File: src/rtl/vga_sram_arb_pkg.sv
`default_nettype none
// ============================================================================
// Module      : vga_sram_arb_pkg
// Description : Shared types and constants for the VGA / draw SRAM arbiter.
//               Client identifiers, the read-return tag type and default
//               SRAM geometry.
// Revision    : 1.0 - initial release
// ============================================================================
package vga_sram_arb_pkg;

  // Default SRAM geometry (18-bit word address, 16-bit data)
  localparam int DEF_AW = 18;
  localparam int DEF_DW = 16;

  // Client identifiers carried in the read-return tag
  localparam logic CLI_DISP = 1'b0;
  localparam logic CLI_WR   = 1'b1;

  // One tag per issued SRAM command slot; valid marks a read in flight
  typedef struct packed {
    logic valid;
    logic client;
  } rd_tag_t;

  localparam rd_tag_t TAG_NONE = '{valid: 1'b0, client: CLI_DISP};

endpackage
`default_nettype wire

File: src/rtl/vga_sram_arb_rd_pipe.sv
`default_nettype none
// ============================================================================
// Module      : vga_sram_arb_rd_pipe
// Description : READ_LAT+1 deep shift register of read-return tags. Stage 0
//               lines up with the registered SRAM command; the last stage
//               lines up with the cycle SRAM_RDATA is valid for that command.
//               Synchronous clear discards every read in flight.
// Revision    : 1.0 - initial release
// ============================================================================
module vga_sram_arb_rd_pipe
  import vga_sram_arb_pkg::*;
#(
  parameter int READ_LAT = 2
) (
  input  logic    clk,
  input  logic    rst,
  input  rd_tag_t i_tag,
  output rd_tag_t o_tag
);

  rd_tag_t [READ_LAT:0] pipe_q;
  rd_tag_t [READ_LAT:0] pipe_d;

  // Shift the new tag in at stage 0, everything else moves one stage along
  always_comb begin
    pipe_d = {pipe_q[READ_LAT-1:0], i_tag};
  end

  // Tag storage; reset empties the pipe so no stale response can surface
  always_ff @(posedge clk) begin
    if (rst) begin
      pipe_q <= '0;
    end else begin
      pipe_q <= pipe_d;
    end
  end

  assign o_tag = pipe_q[READ_LAT];

endmodule
`default_nettype wire

File: src/rtl/vga_sram_arbiter.sv
`default_nettype none
// ============================================================================
// Module      : vga_sram_arbiter
// Description : Shares one synchronous single-port pixel SRAM between the
//               display line-prefetch client and the draw client. Display
//               has priority during active video, draw during blanking.
//               Commands are registered onto the SRAM pins one cycle after
//               the grant; read data is steered back to the issuing client
//               through a tagged latency pipe (RVALID = GNT + READ_LAT + 2).
//               Optional: define VGA_SRAM_ARB_WR_GUARD_EN to force a draw
//               grant after WR_GUARD cycles of waiting.
// Revision    : 1.0 - initial release
// ============================================================================
module vga_sram_arbiter
  import vga_sram_arb_pkg::*;
#(
  parameter int AW       = DEF_AW,
  parameter int DW       = DEF_DW,
  parameter int READ_LAT = 2,
  parameter int WR_GUARD = 8
) (
  input  logic          CLOCK_50,
  input  logic          RESET,
  input  logic          VGA_BLANK_N,
  // display fetch client
  input  logic          DISP_REQ,
  input  logic [AW-1:0] DISP_ADDR,
  output logic          DISP_GNT,
  output logic          DISP_RVALID,
  output logic [DW-1:0] DISP_RDATA,
  // draw client
  input  logic          WR_REQ,
  input  logic          WR_WE,
  input  logic [AW-1:0] WR_ADDR,
  input  logic [DW-1:0] WR_WDATA,
  output logic          WR_GNT,
  output logic          WR_RVALID,
  output logic [DW-1:0] WR_RDATA,
  // SRAM pins
  output logic          SRAM_CE,
  output logic          SRAM_WE,
  output logic [AW-1:0] SRAM_ADDR,
  output logic [DW-1:0] SRAM_WDATA,
  input  logic [DW-1:0] SRAM_RDATA
);

  logic w_force_wr;
  logic w_disp_win;
  logic w_wr_win;

  // --------------------------------------------------------------------------
  // Draw starvation guard
  // --------------------------------------------------------------------------
`ifdef VGA_SRAM_ARB_WR_GUARD_EN
  localparam int GW = $clog2(WR_GUARD + 1);

  logic [GW-1:0] guard_cnt_q;
  logic [GW-1:0] guard_cnt_d;

  // Count cycles a draw request has waited; any grant or idle cycle restarts it
  always_comb begin
    guard_cnt_d = guard_cnt_q;
    if (!WR_REQ || WR_GNT) begin
      guard_cnt_d = '0;
    end else if (guard_cnt_q != GW'(WR_GUARD)) begin
      guard_cnt_d = guard_cnt_q + 1'b1;
    end
  end

  // Guard counter register
  always_ff @(posedge CLOCK_50) begin
    if (RESET) begin
      guard_cnt_q <= '0;
    end else begin
      guard_cnt_q <= guard_cnt_d;
    end
  end

  assign w_force_wr = (guard_cnt_q == GW'(WR_GUARD));
`else
  // Strict blank-based priority; WR_GUARD has no effect in this build and
  // the comparison below is always false for legal values.
  assign w_force_wr = (WR_GUARD < 0);
`endif

  // --------------------------------------------------------------------------
  // Arbitration
  // --------------------------------------------------------------------------

  // Single winner per cycle: display wins in active video unless the guard
  // fires; draw wins during blanking; a lone requester always wins.
  always_comb begin
    w_disp_win = !RESET && DISP_REQ &&
                 (!WR_REQ || (VGA_BLANK_N && !w_force_wr));
    w_wr_win   = !RESET && WR_REQ && !w_disp_win;
  end

  assign DISP_GNT = w_disp_win;
  assign WR_GNT   = w_wr_win;

  // --------------------------------------------------------------------------
  // Command registers and read-return steering
  // --------------------------------------------------------------------------
  logic          sram_ce_q,     sram_ce_d;
  logic          sram_we_q,     sram_we_d;
  logic [AW-1:0] sram_addr_q,   sram_addr_d;
  logic [DW-1:0] sram_wdata_q,  sram_wdata_d;
  logic          disp_rvalid_q, disp_rvalid_d;
  logic [DW-1:0] disp_rdata_q,  disp_rdata_d;
  logic          wr_rvalid_q,   wr_rvalid_d;
  logic [DW-1:0] wr_rdata_q,    wr_rdata_d;

  rd_tag_t w_tag_in;
  rd_tag_t w_tag_out;

  // Tag every granted read with its client; writes and idle slots are empty
  always_comb begin
    w_tag_in        = TAG_NONE;
    w_tag_in.valid  = w_disp_win || (w_wr_win && !WR_WE);
    w_tag_in.client = w_wr_win ? CLI_WR : CLI_DISP;
  end

  vga_sram_arb_rd_pipe #(
    .READ_LAT (READ_LAT)
  ) u_rd_pipe (
    .clk   (CLOCK_50),
    .rst   (RESET),
    .i_tag (w_tag_in),
    .o_tag (w_tag_out)
  );

  // Next-state for the SRAM pins and the per-client read data registers
  always_comb begin
    sram_ce_d    = w_disp_win || w_wr_win;
    sram_we_d    = w_wr_win && WR_WE;
    sram_addr_d  = sram_addr_q;
    sram_wdata_d = sram_wdata_q;
    if (w_wr_win) begin
      sram_addr_d = WR_ADDR;
      if (WR_WE) begin
        sram_wdata_d = WR_WDATA;
      end
    end else if (w_disp_win) begin
      sram_addr_d = DISP_ADDR;
    end

    disp_rvalid_d = w_tag_out.valid && (w_tag_out.client == CLI_DISP);
    wr_rvalid_d   = w_tag_out.valid && (w_tag_out.client == CLI_WR);
    disp_rdata_d  = disp_rvalid_d ? SRAM_RDATA : disp_rdata_q;
    wr_rdata_d    = wr_rvalid_d   ? SRAM_RDATA : wr_rdata_q;
  end

  // Pin and return-data registers
  always_ff @(posedge CLOCK_50) begin
    if (RESET) begin
      sram_ce_q     <= 1'b0;
      sram_we_q     <= 1'b0;
      sram_addr_q   <= '0;
      sram_wdata_q  <= '0;
      disp_rvalid_q <= 1'b0;
      disp_rdata_q  <= '0;
      wr_rvalid_q   <= 1'b0;
      wr_rdata_q    <= '0;
    end else begin
      sram_ce_q     <= sram_ce_d;
      sram_we_q     <= sram_we_d;
      sram_addr_q   <= sram_addr_d;
      sram_wdata_q  <= sram_wdata_d;
      disp_rvalid_q <= disp_rvalid_d;
      disp_rdata_q  <= disp_rdata_d;
      wr_rvalid_q   <= wr_rvalid_d;
      wr_rdata_q    <= wr_rdata_d;
    end
  end

  assign SRAM_CE     = sram_ce_q;
  assign SRAM_WE     = sram_we_q;
  assign SRAM_ADDR   = sram_addr_q;
  assign SRAM_WDATA  = sram_wdata_q;
  assign DISP_RVALID = disp_rvalid_q;
  assign DISP_RDATA  = disp_rdata_q;
  assign WR_RVALID   = wr_rvalid_q;
  assign WR_RDATA    = wr_rdata_q;

endmodule
`default_nettype wire

File: config.mk
export PLATFORM = asap7
export DESIGN_NAME = vga_sram_arbiter
export DESIGN_NICKNAME = d
export VERILOG_FILES = /design/src/rtl/vga_sram_arb_pkg.sv /design/src/rtl/vga_sram_arb_rd_pipe.sv /design/src/rtl/vga_sram_arbiter.sv
export SDC_FILE = /design/constraint.sdc
export NUM_CORES = 1
export LEC_CHECK = 0
export ABC_CLOCK_PERIOD_IN_PS = 150
export BUFFER_PORTS_ARGS = -buffer_cell BUFx4_ASAP7_75t_R
export CORE_AREA = 2 2 12.5 12.7
export CORNER = BC
export CTS_CLUSTER_SIZE = 12
export DETAILED_ROUTE_END_ITERATION = 6
export DIE_AREA = 0 0 14.5 14.7
export GPL_TIMING_DRIVEN = 0
export PLACE_DENSITY = 0.8
export SETUP_SLACK_MARGIN = 15.0
export SYNTH_ARGS = -nofsm -noshare
export SYNTH_HDL_FRONTEND = slang
export SYNTH_SLANG_ARGS = --single-unit
File: constraint.sdc
# times in ps, capacitances in fF
create_clock -name CLOCK_50 -period 150 [get_ports CLOCK_50]
set_clock_uncertainty 15 [all_clocks]
set_input_delay 7.5 -clock CLOCK_50 [delete_from_list [all_inputs] [get_ports CLOCK_50]]
set_output_delay 7.5 -clock CLOCK_50 [all_outputs]
set_load 5 [all_outputs]
==> results of run 1 <==
[power by group]
group	switching, W	internal (W)	leakage [nW]
sequential	0.0000181	0.000806	12.4
combinational	0.000236	0.000330	56.3
clock	0.000275	0.000219	1.11
[worst max path at each step]
stage | cells past startpoint | to | from | slack [ps]
5_1_grt | 6 | WR_RDATA[11] | u_rd_pipe.o_tag[1] | -10
2_1_floorplan | 6 | WR_RDATA[12] | u_rd_pipe.o_tag[1] | -6
6_report | 6 | WR_RDATA[11] | u_rd_pipe.o_tag[1] | -6
3_5_place_dp | 4 | DISP_RDATA[12] | u_rd_pipe.o_tag[0] | -15
4_1_cts | 6 | WR_RDATA[3] | u_rd_pipe.o_tag[1] | -3
3_3_place_gp | 4 | DISP_RDATA[12] | u_rd_pipe.o_tag[0] | -14
[registers in the layout (all words and copies together), names as in the netlist]
signal            count
SRAM_CE               1
DISP_RDATA           16
u_rd_pipe.pipe_d      4
SRAM_ADDR            18
WR_RVALID             1
SRAM_WE               1
WR_RDATA             16
SRAM_WDATA           16
u_rd_pipe.o_tag       2
DISP_RVALID           1
[per-layer routing]
| metal | part of all wire (%) | global-route usage, % | up-vias |
|---|---|---|---|
| M1 | - | - | 2129 |
| M2 | 29 | 17.24 | 2984 |
| M3 | 51 | 19.44 | 573 |
| M4 | 15 | 5.199 | 91 |
| M5 | 4.5 | 3.482 | 0 |
| M6 | 0 | 0 | 0 |
| M7 | 0 | 0 | - |
[cell usage in the layout, fill, tap and decap left out, types with 2 or more instances in the layout]
cell,count
BUFx2,249
BUFx6f,82
DFFHQNx1,76
BUFx4,74
INVx1,57
BUFx3,56
OA211x2,33
NOR2x1,22
AND3x1,20
INVx2,19
AND4x1,18
OR3x1,17
AND5x1,16
AO21x1,15
NAND2x1,13
AO221x2,10
AO221x1,8
BUFx12f,4
NAND2x2,4
BUFx4f,3
INVx3,2
AND2x2,2
OR2x2,2
BUFx12,2
[worst reg2reg max path: stages, from the launching register on]
cell      delay [ps]
DFFHQNx1          41
BUFx6f            15
OR2x2             17
BUFx6f            16
BUFx12f           15
NAND2x2            8
OA211x2           20
[cell type report]
type,count,area (µm²)
tap,78,2.274
sequential,76,22.16
fill,324,17.73
clock buffer,15,1.502
inverter,78,3.747
buffer,34,3.864
multi-input combinational,184,19.41
timing repair buffer,421,39.06
[logic make-up (layout without fill, tap and decap cells)]
| kind of cell | after synthesis | in the layout | share of synthesized area, % |
|---|---|---|---|
| DFF | 76 | 76 | 46.14 |
| and+or+nand+nor | 117 | 117 | 23.07 |
| buffers and inverters | 112 | 548 | 14.06 |
| AOI/OAI and AO/OA | 67 | 67 | 16.73 |
[through the flow]
| stage | instance area (µm²) | total power, W | cells |
|---|---|---|---|
| after floorplan | 48.23 | 0.001050 | 372 |
| after global placement | 65.10 | 0.001201 | 593 |
| after detailed placement | 65.10 | 0.001204 | 593 |
| after CTS | 83.94 | 0.001782 | 785 |
| after global routing | 92.01 | 0.001923 | 886 |
| final | 92.01 | 0.001884 | 886 |
[what timing repair did]
action,4_1_cts,5_1_grt
hold endpoints to repair,74,44
resized for setup,161,22
pin swaps,16,8
gates cloned,3,0
hold buffers,132,88
setup endpoints to repair,98,104
setup buffers,42,14
==> results.sh, run 1 <==
export IMPL_ir_worst_vdd_v=0.009241
export IMPL_dr_wl_m4_um=314
export IMPL_r2r_start="u_rd_pipe.o_tag[1]"
export IMPL_min_path_type="primary input to flop"
export IMPL_fmax_mhz=6416
export IMPL_vias=5777
export IMPL_hold_violations=0
export IMPL_insertion_delay_ps=46
export IMPL_dominantRegCellSynth="DFFHQNx1"
export IMPL_path_buf_inv=3
export IMPL_num_antenna_cells=0
export IMPL_slew_viol_final=0
export IMPL_grt_max_degree=12
export IMPL_clockBufferDepth=2
export IMPL_gp_congestion=0.5235
export IMPL_drt_m2_wl_um=600
export IMPL_worstPathRequired_ps=174
export IMPL_ys_warn_count=1
export IMPL_slowest_stage="DFFHQNx1"
export IMPL_avgSynthCellArea_um2=0.1291
export IMPL_ys_top_cells_by_area="DFFHQNx1 46%, OA211x2 8.0%, INVx1 6.9%"
export IMPL_cp_cell_sequence="BUFx6f, OR2x2, BUFx6f, BUFx12f, NAND2x2, OA211x2"
export IMPL_hold_depth=5
export IMPL_design_core_area_um2=109.7
export IMPL_ant_nets=0
export IMPL_cts_buffers=9
export IMPL_dpl_worst_slack_ps=-14.96
export IMPL_yosysTopAreaCell="DFFHQNx1"
export IMPL_die_w_um=14.50
export IMPL_arrival_ps=180
export IMPL_std_cell_rows=39
export IMPL_route_detailed_drc=0
export IMPL_reg2reg_to="WR_RDATA[11]"
export IMPL_setup_ws_ps=-5.857
export IMPL_dr_first_iter_drc_count=150
export IMPL_status="complete, but fails checks"
export IMPL_worst_slew_pin_slew_ps=47.16
export IMPL_end_kind="flop"
export IMPL_grt_pass1_wl_um=2539
export IMPL_async_flop_share_pct=0
export IMPL_nets=878
export IMPL_area_growth_pct=91.59
export IMPL_synth_seq_area_share_pct=46.14
export IMPL_crit_family="buffers and inverters"
export IMPL_cts_root_buf="BUFx2"
export IMPL_die_area_um2=213.2
export IMPL_min_period_over_period_pct=103.9
export IMPL_max_stage_delay_ps=41
export IMPL_wire_per_inst_um=2.317
export IMPL_hold_end="WR_RDATA[0]"
export IMPL_period_needed_ps=155.9
export IMPL_violations="setup timing"
export IMPL_criticalPathCategory="flop to flop"
export IMPL_critPathLaunchType="flop"
export IMPL_initial_utilization_pct=43.76
export IMPL_portBuffers=143
export IMPL_syn_inst=372
export IMPL_whs_ps=6.561
export IMPL_synth_commonest_cells="76 x DFFHQNx1, 76 x INVx1, 33 x OA211x2, 24 x BUFx2, 22 x NOR2x1"
export IMPL_io_pins=146
export IMPL_clock_sinks=76
export IMPL_grt_usage_pct=9.297
export IMPL_htreeDepth=3
export IMPL_route_final_wire_length_um=2053
export IMPL_reg2reg_slack_ps=-6
export IMPL_syn_area_um2=48.03
export IMPL_dr_pass1_iters=4
export IMPL_setup_tns_final_ps=-77.91
export IMPL_dieHeight_um=14.70
export IMPL_viasPerCell=6.520
export IMPL_ys_types=24
export IMPL_grt_pass1_vias=4898
export IMPL_path_common_cell="BUFx6f"
export IMPL_r2r_cells=6
export IMPL_power_per_cell_area_nw_per_um2=20480
export IMPL_rsz0062_at_grt="yes"
export IMPL_yosys_register_bits=76
export IMPL_min_from="SRAM_RDATA[0]"
export IMPL_critPathMaxFanout=7
export IMPL_dp_hpwl_um=1038
export IMPL_wl_m3_um=1047
export IMPL_relSlewSlack_pct=85.26
export IMPL_cts_tree="built"
export IMPL_final_util_pct=83.84
export IMPL_clkSlewWorstSetupHoldPaths_ps=28
export IMPL_synth_nets=446
export IMPL_drive_gt1_share_pct=67.57
export IMPL_power_leakage_nw=69.83
export IMPL_max_cap_viol_count=0
export IMPL_grt_overflow_total=0
export IMPL_finalSetupViolCount=17
export IMPL_synth_top_area_share_pct=46.14
Note: power is estimated with default switching activity, not from simulation.
==> inputs of run 2 (changes only) <==
- PLACE_DENSITY: 0.8 -> unset
- PLACE_DENSITY_LB_ADDON: unset -> 0.3
==> run 2 against run 1 <==
Cell area fell by 1.5%. Via count fell by 2.4%. Register-to-register slack barely moved. Sequential cell count did not move. Combinational power fell by 2%. Clock power rose by 7.5%. Setup slack got worse by 1.2 ps. Sequential share of layout area rose by 0.37 points. Largest power group unchanged. Critical path type unchanged. Fmax fell by 0.75%. Global-route usage fell by 0.50 points. Die area did not move. Wire length fell by 6.8%. The run still ends with setup timing unresolved.
==> results.sh, run 2 (synthesized netlist as in run 1, its figures left out) <==
export IMPL_dieHeight_um=14.70
export IMPL_swShare_pct=27.49
export IMPL_wl_m3_um=977
export IMPL_hold_violations=0
export IMPL_grt_overflow_total=0
export IMPL_fmax_mhz=6368
export IMPL_power_internal_w=0.001383
export IMPL_min_path_type="primary input to flop"
export IMPL_rsz0062_at_grt="yes"
export IMPL_power_frac_seq_pct=43.2
export IMPL_nets=868
export IMPL_grt_usage_pct=8.798
export IMPL_criticalPathCategory="flop to flop"
export IMPL_cts_root_buf="BUFx2"
export IMPL_htreeDepth=3
export IMPL_finalSetupViolCount=16
export IMPL_largest_register_ffs=18
export IMPL_critPathLaunchType="flop"
export IMPL_die_area_um2=213.2
export IMPL_arrival_ps=181
export IMPL_route_detailed_drc=0
export IMPL_wire_per_inst_um=2.181
export IMPL_ant_nets=0
export IMPL_grt_max_degree=13
export IMPL_clock_sinks=76
export IMPL_final_cell_mix="252 x BUFx2, 80 x BUFx6f, 76 x DFFHQNx1, 72 x BUFx4, 66 x INVx1"
export IMPL_drt_m2_wl_um=568
export IMPL_max_cap_viol_count=0
export IMPL_clkPwrFrac_pct=27.9
export IMPL_worstPathRequired_ps=174
export IMPL_viasPerCell=6.431
export IMPL_grt_pass1_vias=4786
export IMPL_cts_buffers=9
export IMPL_vias=5640
export IMPL_initial_utilization_pct=43.76
export IMPL_power_per_cell_area_nw_per_um2=21050
export IMPL_clkSlewWorstSetupHoldPaths_ps=29
export IMPL_ir_worst_vdd_v=0.01066
export IMPL_die_w_um=14.50
export IMPL_route_final_wire_length_um=1913
export IMPL_placed_area_um2=65.10
export IMPL_crit_family="buffers and inverters"
export IMPL_path_common_cell="BUFx6f"
export IMPL_area_growth_pct=88.70
export IMPL_drive_gt1_share_pct=65.58
export IMPL_dr_first_iter_drc_count=115
export IMPL_setup_tns_final_ps=-73.00
export IMPL_dr_wl_m4_um=266
export IMPL_final_util_pct=82.58
export IMPL_finalInstanceArea_um2=90.63
export IMPL_relSlewSlack_pct=85.46
export IMPL_dr_pass1_iters=4
export IMPL_end_kind="flop"
export IMPL_insertion_delay_ps=47
export IMPL_clockBufferDepth=2
export IMPL_combPwrFrac_pct=29.0
export IMPL_num_antenna_cells=0
export IMPL_final_common_cell="BUFx2"
export IMPL_violations="setup timing"
export IMPL_worst_slew_pin_slew_ps=46.51
export IMPL_portBuffers=143
export IMPL_slowest_stage="DFFHQNx1"
export IMPL_critPathMaxFanout=5
export IMPL_gp_congestion=0.5454
export IMPL_setup_ws_ps=-7.028
export IMPL_dp_hpwl_um=1009
export IMPL_power_leakage_nw=67.78
export IMPL_slew_viol_final=0
export IMPL_period_needed_ps=157.0
export IMPL_min_period_over_period_pct=104.7
export IMPL_status="complete, but fails checks"
export IMPL_grt_pass1_wl_um=2419
export IMPL_cp_cell_sequence="BUFx6f, OR2x2, BUFx6f, BUFx6f, NAND2x1, OA211x2"
export IMPL_p_sw_w=0.0005243
export IMPL_std_cell_rows=39
export IMPL_path_buf_inv=3
export IMPL_cts_tree="built"
export IMPL_max_stage_delay_ps=41
export IMPL_design_core_area_um2=109.7
export IMPL_io_pins=146
-- run 2: cell types whose count changed in the layout (fill, tap and decap cells not counted), sizes merged --
cell	previous run	this run
INV	78	80
BUF	470	459
-- run 2: worst paths after layout --
path | from | end | slack [ps] | cells past startpoint
worst max-delay path | u_rd_pipe.o_tag[1] | WR_RDATA[4] | -7 | 6
worst min-delay path | WR_REQ | SRAM_ADDR[5] | 2 | 5
worst max register to register | u_rd_pipe.o_tag[1] | WR_RDATA[4] | -7 | 6
worst min register to register | u_rd_pipe.pipe_d[5] | u_rd_pipe.o_tag[1] | 15 | 1
-- run 2: worst register-to-register path: stages (launching register included) --
cell,delay (ps)
DFFHQNx1,41
BUFx6f,16
OR2x2,17
BUFx6f,15
BUFx6f,16
NAND2x1,9
OA211x2,20
-- run 2: timing repair --
item / 4_1_cts / 5_1_grt
gates resized for setup: 151 / 13
endpoints found under the hold margin: 74 / 53
setup endpoints to repair: 98 / 104
setup buffers: 34 / 12
gates cloned: 1 / 0
pin swaps: 17 / 13
hold buffers: 132 / 91
-- run 2: cell type report --
type | instances | area [µm²]
timing repair buffer | 411 | 38.04
fill | 381 | 19.11
tap | 78 | 2.274
clock buffer | 14 | 1.589
sequential | 76 | 22.16
multi-input combinational | 184 | 19.11
clock inverter | 2 | 0.1458
buffer | 34 | 3.703
inverter | 78 | 3.601
-- run 2: metal layers --
layer  GRT usage [%]  up-vias  part of all wire, %
M1                 -     2110                    -
M2             15.55     2890                   30
M3             18.14      535                   51
M4             5.328      101                   14
M5             4.094        2                  5.2
M6                 0        2                    0
M7                 0        -                 0.10
-- run 2: metrics by stage --
| step | std cells | worst slack, ps | total power, W | hold WS [ps] |
|---|---|---|---|---|
| floorplan | 372 | -5.585 | 0.001050 | 3.576 |
| global placement | 593 | -14.05 | 0.001201 | 17.98 |
| detailed placement | 593 | -15.92 | 0.001204 | 18.31 |
| CTS | 776 | -3.522 | 0.001822 | -25.22 |
| global route | 877 | -11.12 | 0.001946 | 0.1296 |
| finish | 877 | -7.028 | 0.001907 | 2.113 |
-- run 2: power by group through the flow --
stage / Sequential, W / Clock, W / Combinational [W]
after CTS: 0.000820 / 0.000526 / 0.000477
after floorplan: 0.000849 / 0 / 0.000201
final: 0.000823 / 0.000531 / 0.000553
after global placement: 0.000850 / 0 / 0.000351
after global routing: 0.000825 / 0.000554 / 0.000567
after detailed placement: 0.000850 / 0 / 0.000353
==> inputs of run 3 (changes only) <==
- ABC_AREA: unset -> 1
- CORE_AREA: 2 2 12.5 12.7 -> 2 2 12.6 12.8
- DIE_AREA: 0 0 14.5 14.7 -> 0 0 14.6 14.8
==> run 3 against run 2 <==
The flow still finishes with violations (setup timing). Hold slack better by 1.4 ps. Cell count up 10%. Via count up 5.8%. Fmax up 1.2%. Clock power up 25%. Synthesized area up 5.3%. Power up 9.9%. Global-route usage about the same. Largest cell class unchanged.
==> results.sh, run 3 <==
export IMPL_wl_m3_um=1094
export IMPL_r2r_start="u_rd_pipe.o_tag[0]"
export IMPL_final_cell_mix="298 x BUFx2, 80 x BUFx6f, 75 x DFFHQNx1, 73 x BUFx4, 64 x INVx1"
export IMPL_async_flop_share_pct=0
export IMPL_path_common_cell="BUFx3"
export IMPL_criticalPathCategory="primary input to flop"
export IMPL_hold_violations=0
export IMPL_status="complete, but fails checks"
export IMPL_nets=956
export IMPL_hold_depth=6
export IMPL_hold_end="SRAM_WDATA[13]"
export IMPL_yosys_register_bits=76
export IMPL_gp_congestion=0.5356
export IMPL_period_needed_ps=155.2
export IMPL_fmax_mhz=6443
export IMPL_crit_family="buffers and inverters"
export IMPL_finalInstanceArea_um2=100.2
export IMPL_rsz0062_at_grt="yes"
export IMPL_clkSlewWorstSetupHoldPaths_ps=33
export IMPL_die_area_um2=216.1
export IMPL_grt_usage_pct=8.810
export IMPL_fillers=327
export IMPL_critPathLaunchType="primary input"
export IMPL_die_w_um=14.60
export IMPL_min_path_type="primary input to flop"
export IMPL_synth_seq_area_share_pct=43.83
export IMPL_grt_max_degree=13
export IMPL_final_seq_area_um2=22.18
export IMPL_portBuffers=143
export IMPL_whs_ps=3.543
export IMPL_ys_top_cells_by_area="DFFHQNx1 44%, AOI21x1 12%, NAND2x1 8.8%"
export IMPL_clock_sinks=76
export IMPL_total_power_w=0.002096
export IMPL_synth_most_common_cell="INVx1"
export IMPL_min_from="RESET"
export IMPL_synth_nets=470
export IMPL_min_period_over_period_pct=103.5
export IMPL_dp_hpwl_um=1013
export IMPL_ant_nets=0
export IMPL_slowest_stage="BUFx3"
export IMPL_slew_viol_final=0
export IMPL_grt_overflow_total=0
export IMPL_cts_tree="built"
export IMPL_ys_warn_count=1
export IMPL_initial_utilization_pct=45.60
export IMPL_avgSynthCellArea_um2=0.1277
export IMPL_largest_register_ffs=18
export IMPL_worstPathRequired_ps=169
export IMPL_io_pins=146
export IMPL_std_cell_rows=39
export IMPL_placed_area_um2=69.08
export IMPL_grt_pass1_wl_um=2422
export IMPL_top_layer_used="M5"
export IMPL_htreeDepth=3
export IMPL_end_kind="flop"
export IMPL_vias=5968
export IMPL_wire_per_inst_um=2.219
export IMPL_cts_root_buf="BUFx2"
export IMPL_viasPerCell=6.184
export IMPL_syn_area_um2=50.56
export IMPL_violations="setup timing"
export IMPL_yosysTopAreaCell="DFFHQNx1"
export IMPL_drive_gt1_share_pct=67.98
export IMPL_arrival_ps=175
export IMPL_design_core_area_um2=110.9
export IMPL_relSlewSlack_pct=76.74
export IMPL_route_detailed_drc=0
export IMPL_power_per_cell_area_nw_per_um2=20920
export IMPL_ir_worst_vdd_v=0.01240
export IMPL_cts_buffers=9
export IMPL_syn_inst=396
export IMPL_r2r_cells=4
export IMPL_power_leakage_nw=72.52
export IMPL_finalSetupViolCount=20
export IMPL_route_final_wire_length_um=2141
export IMPL_synth_top_area_share_pct=43.83
export IMPL_reg2reg_slack_ps=3
export IMPL_critPathMaxFanout=10
export IMPL_path_buf_inv=7
export IMPL_ys_types=17
export IMPL_final_common_cell="BUFx2"
export IMPL_synth_commonest_cells="88 x INVx1, 76 x DFFHQNx1, 52 x AOI21x1, 51 x NAND2x1, 32 x OA211x2"
export IMPL_area_growth_pct=98.16
export IMPL_drt_m2_wl_um=657
export IMPL_clockBufferDepth=2
export IMPL_max_stage_delay_ps=30
export IMPL_setup_ws_ps=-5.213
export IMPL_dominantRegCellSynth="DFFHQNx1"
export IMPL_cp_cell_sequence="BUFx4, BUFx2, INVx2, AOI211x1, BUFx3, BUFx3, BUFx3, NAND3x1, BUFx2, AOI21x1"
export IMPL_dr_pass1_iters=5
export IMPL_worst_slew_pin_slew_ps=74.42
export IMPL_grt_pass1_vias=4812
export IMPL_num_antenna_cells=0
export IMPL_max_cap_viol_count=0
export IMPL_dr_first_iter_drc_count=121
export IMPL_setup_worst_path_start="WR_REQ"
export IMPL_reg2reg_to="DISP_RDATA[7]"
export IMPL_final_util_pct=90.36
export IMPL_insertion_delay_ps=48
export IMPL_dr_wl_m4_um=268
export IMPL_multiInputGateArea_um2=23.39
export IMPL_dieHeight_um=14.80
==> run 3: cell count changes after synthesis, moves of 16 or more <==
cell,before,now
AND3x1,20,0
AND5x1,16,0
AND4x1,18,0
OR3x1,17,0
NAND2x1,17,51
AOI21x1,0,52
OAI21x1,0,18
NAND3x1,0,16
==> run 3: repair_timing <==
item	4_1_cts	5_1_grt
setup buffers	35	18
cloned	2	2
hold endpoints to repair	75	75
pin swaps	2	7
setup endpoints to repair	101	131
resized for setup	165	16
hold buffers	136	140
==> run 3: layer usage <==
| layer | track usage, % | up-vias |
|---|---|---|
| M6 | 0 | 0 |
| M3 | 17.79 | 478 |
| M4 | 5.976 | 100 |
| M7 | 0 | - |
| M2 | 16.21 | 3172 |
| M5 | 3.185 | 0 |
| M1 | - | 2218 |
==> run 3: report_power, final <==
part           internal, W  total [W]  leakage, nW  switching (W)
clock network     0.000374   0.000666         1.89       0.000292
logic             0.000335   0.000612         58.2       0.000277
registers         0.000799   0.000818         12.5      0.0000193
total              0.00151    0.00210         72.5       0.000588
==> run 3: worst reg2reg max path: cells and delay by family (launching register included) <==
family	cells	stage delay [ps]
DFF	1	53
and+or+nand+nor	2	34
AOI/OAI and AO/OA	1	25
buffers and inverters	1	20
==> run 3: stage by stage <==
| step | setup TNS (ps) | cells | setup WS, ps |
|---|---|---|---|
| 2_1_floorplan | 0 | 396 | 1.179 |
| 3_3_place_gp | -479.7 | 617 | -17.61 |
| 3_5_place_dp | -535.3 | 617 | -18.24 |
| 4_1_cts | 0 | 806 | 6.900 |
| 5_1_grt | -12.06 | 965 | -2.654 |
| 6_report | -39.38 | 965 | -5.213 |
==> run 3: how the worst max path moves through the flow <==
stage	to	slack [ps]	depth (start not counted)
detailed placement	SRAM_ADDR[10]	-18	7
floorplan	DISP_RDATA[12]	1	5
CTS	DISP_RDATA[6]	7	4
global route	SRAM_ADDR[9]	-3	9
global placement	SRAM_ADDR[10]	-18	7
finish	SRAM_WDATA[8]	-5	10
==> run 3: area by class of cell <==
cell class	count	share of cell area, %
Sequential cell	76	22.13
Clock buffer	16	2.212
Buffer	27	2.881
Multi-Input combinational cell	202	23.34
Tap cell	78	2.270
Timing Repair Buffer	475	42.71
Inverter	91	4.453
==> run 3: kinds of logic after synthesis <==
| group | after synthesis | share of synthesized area [%] |
|---|---|---|
| compound gates | 123 | 27.51 |
| buf+inv | 118 | 12.57 |
| flops | 76 | 43.83 |
| simple gates | 79 | 16.09 |
